--- config.mk ---
export PLATFORM = asap7
export DESIGN_NAME = log2_seq
export DESIGN_NICKNAME = d
export VERILOG_FILES = /design/src/rtl/log2_pkg.sv /design/src/rtl/log2_msb_encoder.sv /design/src/rtl/log2_seq.sv
export SDC_FILE = /design/constraint.sdc
export NUM_CORES = 1
export LEC_CHECK = 0
export BUFFER_PORTS_ARGS = -buffer_cell BUFx4_ASAP7_75t_R
export CORE_AREA = 1 1 16.7 16.9
export CORNER = TC
export CTS_CLUSTER_SIZE = 24
export DETAILED_ROUTE_END_ITERATION = 8
export DIE_AREA = 0 0 17.7 17.9
export GPL_TIMING_DRIVEN = 0
export PLACE_DENSITY = 0.79
export SLEW_MARGIN = 10
export SYNTH_ARGS = -nofsm -noshare
export SYNTH_HDL_FRONTEND = slang
export SYNTH_SLANG_ARGS = --single-unit
--- constraint.sdc ---
# times in ps, capacitances in fF
create_clock -name clk -period 1000 [get_ports clk]
set_clock_uncertainty 5 [all_clocks]
set_input_delay 200 -clock clk [delete_from_list [all_inputs] [get_ports clk]]
set_output_delay 200 -clock clk [all_outputs]
set_load 2 [all_outputs]
--- src/rtl/log2_pkg.sv ---
// Shared types and helpers for the sequential base-2 logarithm unit.
package log2_pkg;

    // Controller states: wait for operand, square mantissa per bit, hold result.
    typedef enum logic [1:0] {
        IDLE,
        CALC,
        DONE
    } state_t;

    // Index width for a WIDTH-bit vector; never narrower than one bit.
    function automatic int iw_of(input int w);
        return (w <= 1) ? 1 : $clog2(w);
    endfunction

endpackage

--- src/rtl/log2_msb_encoder.sv ---
// Combinational priority encoder: index of the highest set bit plus a zero flag.
module log2_msb_encoder
    import log2_pkg::*;
#(
    parameter  int WIDTH = 16,
    localparam int IW    = iw_of(WIDTH)
) (
    input  logic [WIDTH-1:0] data,
    output logic [IW-1:0]    msb,
    output logic             zero
);

    // Scan upward so the highest set bit is the last (winning) assignment.
    always_comb begin
        msb  = '0;
        zero = (data == '0);
        for (int unsigned i = 0; i < WIDTH; i++) begin
            if (data[i]) begin
                msb = IW'(i);
            end
        end
    end

endmodule

--- src/rtl/log2_seq.sv ---
// Sequential log2: integer part from the MSB index, fractional bits one per
// cycle by repeated squaring of the normalised 1.(WIDTH-1) mantissa.
module log2_seq
    import log2_pkg::*;
#(
    parameter  int WIDTH     = 16,
    parameter  int FRAC_BITS = 4,
    localparam int IW        = iw_of(WIDTH)
) (
    input  logic                 clk,
    input  logic                 rst_n,
    input  logic                 in_valid,
    output logic                 in_ready,
    input  logic [WIDTH-1:0]     in_data,
    output logic                 out_valid,
    input  logic                 out_ready,
    output logic [IW-1:0]        out_int,
    output logic [FRAC_BITS-1:0] out_frac,
    output logic                 out_error
);

    localparam int            CW       = iw_of(FRAC_BITS);
    localparam logic [CW-1:0] CNT_LAST = CW'(FRAC_BITS - 1);

    state_t                 state;
    logic [WIDTH-1:0]       m;
    logic [CW-1:0]          cnt;
    logic [IW-1:0]          int_r;
    logic [FRAC_BITS-1:0]   frac_r;

    logic [IW-1:0]          enc_msb;
    logic                   enc_zero;
    logic [IW-1:0]          shamt;
    logic [WIDTH-1:0]       norm;
    logic [2*WIDTH-1:0]     p;
    logic                   sq_bit;
    logic [WIDTH-1:0]       m_next;
    logic [FRAC_BITS-1:0]   frac_next;

    log2_msb_encoder #(
        .WIDTH (WIDTH)
    ) u_enc (
        .data (in_data),
        .msb  (enc_msb),
        .zero (enc_zero)
    );

    assign in_ready = (state == IDLE);

    // Normalise the operand and compute one squaring step of the mantissa.
    always_comb begin
        shamt  = IW'(WIDTH - 1) - enc_msb;
        norm   = in_data << shamt;
        p      = {{WIDTH{1'b0}}, m} * {{WIDTH{1'b0}}, m};
        sq_bit = p[2*WIDTH-1];
        // p is 2.(2W-2); when p >= 2 the halved value is simply the top W bits.
        m_next    = sq_bit ? p[2*WIDTH-1 -: WIDTH] : p[2*WIDTH-2 -: WIDTH];
        // Shift in from the LSB side; the cast drops the oldest bit.
        frac_next = FRAC_BITS'({frac_r, sq_bit});
    end

    // Controller with registered result and handshake outputs.
    always_ff @(posedge clk or negedge rst_n) begin
        if (!rst_n) begin
            state     <= IDLE;
            m         <= '0;
            cnt       <= '0;
            int_r     <= '0;
            frac_r    <= '0;
            out_valid <= 1'b0;
            out_int   <= '0;
            out_frac  <= '0;
            out_error <= 1'b0;
        end else begin
            case (state)
                IDLE: begin
                    if (in_valid) begin
                        if (enc_zero) begin
                            state     <= DONE;
                            out_valid <= 1'b1;
                            out_error <= 1'b1;
                            out_int   <= '0;
                            out_frac  <= '0;
                        end else begin
                            state  <= CALC;
                            int_r  <= enc_msb;
                            m      <= norm;
                            cnt    <= '0;
                            frac_r <= '0;
                        end
                    end
                end
                CALC: begin
                    m      <= m_next;
                    frac_r <= frac_next;
                    cnt    <= cnt + CW'(1);
                    if (cnt == CNT_LAST) begin
                        state     <= DONE;
                        out_valid <= 1'b1;
                        out_int   <= int_r;
                        out_frac  <= frac_next;
                        out_error <= 1'b0;
                    end
                end
                DONE: begin
                    if (out_ready) begin
                        state     <= IDLE;
                        out_valid <= 1'b0;
                    end
                end
                default: begin
                    state     <= IDLE;
                    out_valid <= 1'b0;
                end
            endcase
        end
    end

endmodule
==> reports/qor.txt <==
Post-DRT Antenna Nets: 0
Initial Utilization: 56.8%
CTS Buf Count: 5
WP data required: 1046 ps
number of global-route vias before repair: 9622
WL/cell: 2.00 µm
outcome: finished, final reports clean
CTS H-Tree Depth: 2
wire length after detailed routing: 2830 µm
Area contributors post-synth: FAx1 16%, XNOR2x2 13%, DFFASRHQNx1 10%, NOR2x1 7.3%, INVx1 6.5%
Slew HR: 58.5%
Final #Nets: 1424
first-pass GRT wire length: 4600 µm
count of warnings emitted by yosys: 1
reg2reg start: m[7]
fraction of layout cells with a size suffix above 1: 41.2%
# DRC: 0
Max clock buf depth: 2
input/output buffers: 29
Critical Path End: m[11]
gpl congestion: 0.591
syn avg cell area: 0.117 µm²
reg2reg path depth: 25
CTS tree: done
core area: 245 µm²
max cap viols: 0
Sink Count: 37
WL M2: 947 µm
M4 routed WL: 323 µm
CTS clock-pin slew for the worst setup and hold paths: 23 ps
M3 WL: 1530 µm
via count: 10200
FF-to-FF setup slack: 30 ps
die area: 317 µm²
Crit Reg-Reg Endpoint: m[11]
Via-to-Cell Ratio: 7.23
final hold vios: 0
Skew-Pair Late Insertion Delay: 56 ps
row count: 58
final-layout fill cell count: 1300
Die H: 17.9 µm
CP Capture Type: flop
ANT cells: 0
largest net degree at the start of global routing: 38
asr flop ratio synth: 100%
period utilization: 97.0%
first drt pass iteration count: 6
# setup viols final: 0
Final Slew Violations: 0
Worst Hold Class: flop to flop
post-route minimum period: 970 ps
Fin Setup TNS: 0 ps
fmax: 1030 MHz
DRT iter0 DRCs: 206
area grow syn2layout: 8.82%
Design Area, Final: 152 µm²
I/O pin cnt: 31
Crit Path Max Fanout: 10
grt total ovfl: 0
multi-input logic area: 112 µm²
total track usage: 10.8%
Startpoint Class: flop
Yosys reg bits: 37
FF/Latch Area: 14.0 µm²
Post-Synthesis Cells: 1191
Hold-fix buffers, CTS: 0
Yosys top cell area share: 15.8%
die width: 17.7 µm
Cell Area, Synth: 139 µm²
sequential cell area fraction in the yosys report: 10.1%
Area after DPL: 147 µm²
Netlist cell types: 47
CTS root buffer: BUFx4
Synth Flop Type: DFFASRHQNx1
Final HPWL DP: 2360 µm
CP startpoint: m[7]
utilization after layout: 61.9%
slew of the pin with the lowest slew margin: 133 ps
largest area contributor in the netlist: FAx1
top cells by count, synth: 206 x INVx1, 116 x NOR2x1, 112 x XNOR2x2
arrival time worst endpoint: 1015 ps
most common cell in the netlist: INVx1
WS Path Type: flop to flop
-- how the worst min path moves through the flow --
stage	start	endpoint	slack [ps]	cells after the start
2_1_floorplan	out_int[0]	out_int[0]	50	1
3_3_place_gp	out_frac[1]	out_frac[1]	52	1
5_1_grt	out_int[3]	out_int[3]	53	1
3_5_place_dp	out_frac[1]	out_frac[1]	52	1
4_1_cts	out_int[3]	out_int[3]	52	1
6_report	out_frac[1]	out_frac[1]	51	1
-- flip-flops by register name (all words and copies together) (netlist names) --
signal / cells
m: 16
int_r: 4
out_frac: 4
out_int: 4
frac_r: 3
cnt: 2
state: 2
out_error: 1
out_valid: 1
-- critical path, cell delays in order (launching register included) --
cell         delay [ps]
DFFASRHQNx1          81
BUFx2                52
OR2x2                34
BUFx2                23
FAx1                 39
INVx1                25
FAx1                 62
FAx1                 66
INVx1                21
FAx1                 43
INVx1                21
FAx1                 22
INVx1                21
FAx1                 56
BUFx3                28
XNOR2x2              38
OR4x1                40
INVx1                15
AND5x1               43
AOI211x1             35
OA221x2              61
BUFx3                24
AND2x4               18
BUFx6f               20
AO222x2              42
AO21x1               22
-- cells in the final DEF (no fill, tap or decap), types with 6 or more instances in the layout --
| cell | n |
|---|---|
| INVx1 | 204 |
| NOR2x1 | 115 |
| XNOR2x2 | 112 |
| FAx1 | 108 |
| AO21x1 | 72 |
| OR2x2 | 58 |
| AND2x2 | 58 |
| MAJx2 | 55 |
| BUFx3 | 39 |
| XOR2x2 | 38 |
| DFFASRHQNx1 | 37 |
| TIEHIx1 | 37 |
| BUFx2 | 36 |
| BUFx4 | 34 |
| NAND2x1 | 32 |
| OA21x2 | 29 |
| OAI21x1 | 27 |
| OA211x2 | 25 |
| OR3x1 | 21 |
| AOI21x1 | 21 |
| AND3x1 | 20 |
| OR4x1 | 16 |
| AO221x1 | 12 |
| BUFx6f | 10 |
| OA22x2 | 10 |
| BUFx4f | 7 |
| OA33x2 | 6 |
| AOI22x1 | 6 |
-- cells by family (layout without fill, tap and decap cells) --
family,count (synthesis),in the layout,share of synthesized area (%)
AND/OR/NAND/NOR,337,337,22.0
buffers and inverters,265,335,9.94
AO/OA/AOI/OAI,235,235,19.4
adder cells (fa/ha/maj),163,163,21.0
XOR/XNOR,153,153,17.6
flip-flops,37,37,10.1
other,1,37,0.0314
-- cell type report --
| type | count | area share [%] |
|---|---|---|
| multi-input cells | 888 | 73.5 |
| flip-flops and latches | 37 | 9.25 |
| inverters | 207 | 6.00 |
| repair buffers | 65 | 4.03 |
| plain buffers | 55 | 3.35 |
| well taps | 116 | 2.23 |
| tie cells | 37 | 1.07 |
| clock buffers | 7 | 0.500 |
| clock inverters | 1 | 0.0481 |
-- per-stage QoR --
step	hold slack (ps)	instances	setup WS, ps
finish	51.2	1413	30.1
CTS	51.5	1396	2.92
detailed placement	51.5	1372	-81.5
floorplan	49.8	1227	13.3
global placement	51.7	1372	-75.2
global route	52.7	1413	-0.834
-- routing by layer --
layer  vias up  part of all wire, %  track usage, %
M1        3769                    -               -
M2        5740                   33            25.2
M3         655                   54            24.4
M4          49                   11            1.38
M5           0                  1.1           0.815
M6           0                    0               0
M7           -                    0               0
-- timing repair --
action,CTS,global route
setup endpoints to repair,17,15
setup buffers,17,19
pin swaps,11,14
endpoints found under the hold margin,0,0
gates resized for setup,3,22
Power is left out: the tool's default activity adds up to more than one toggle a clock period on the data nets, which glitch-free logic cannot reach.
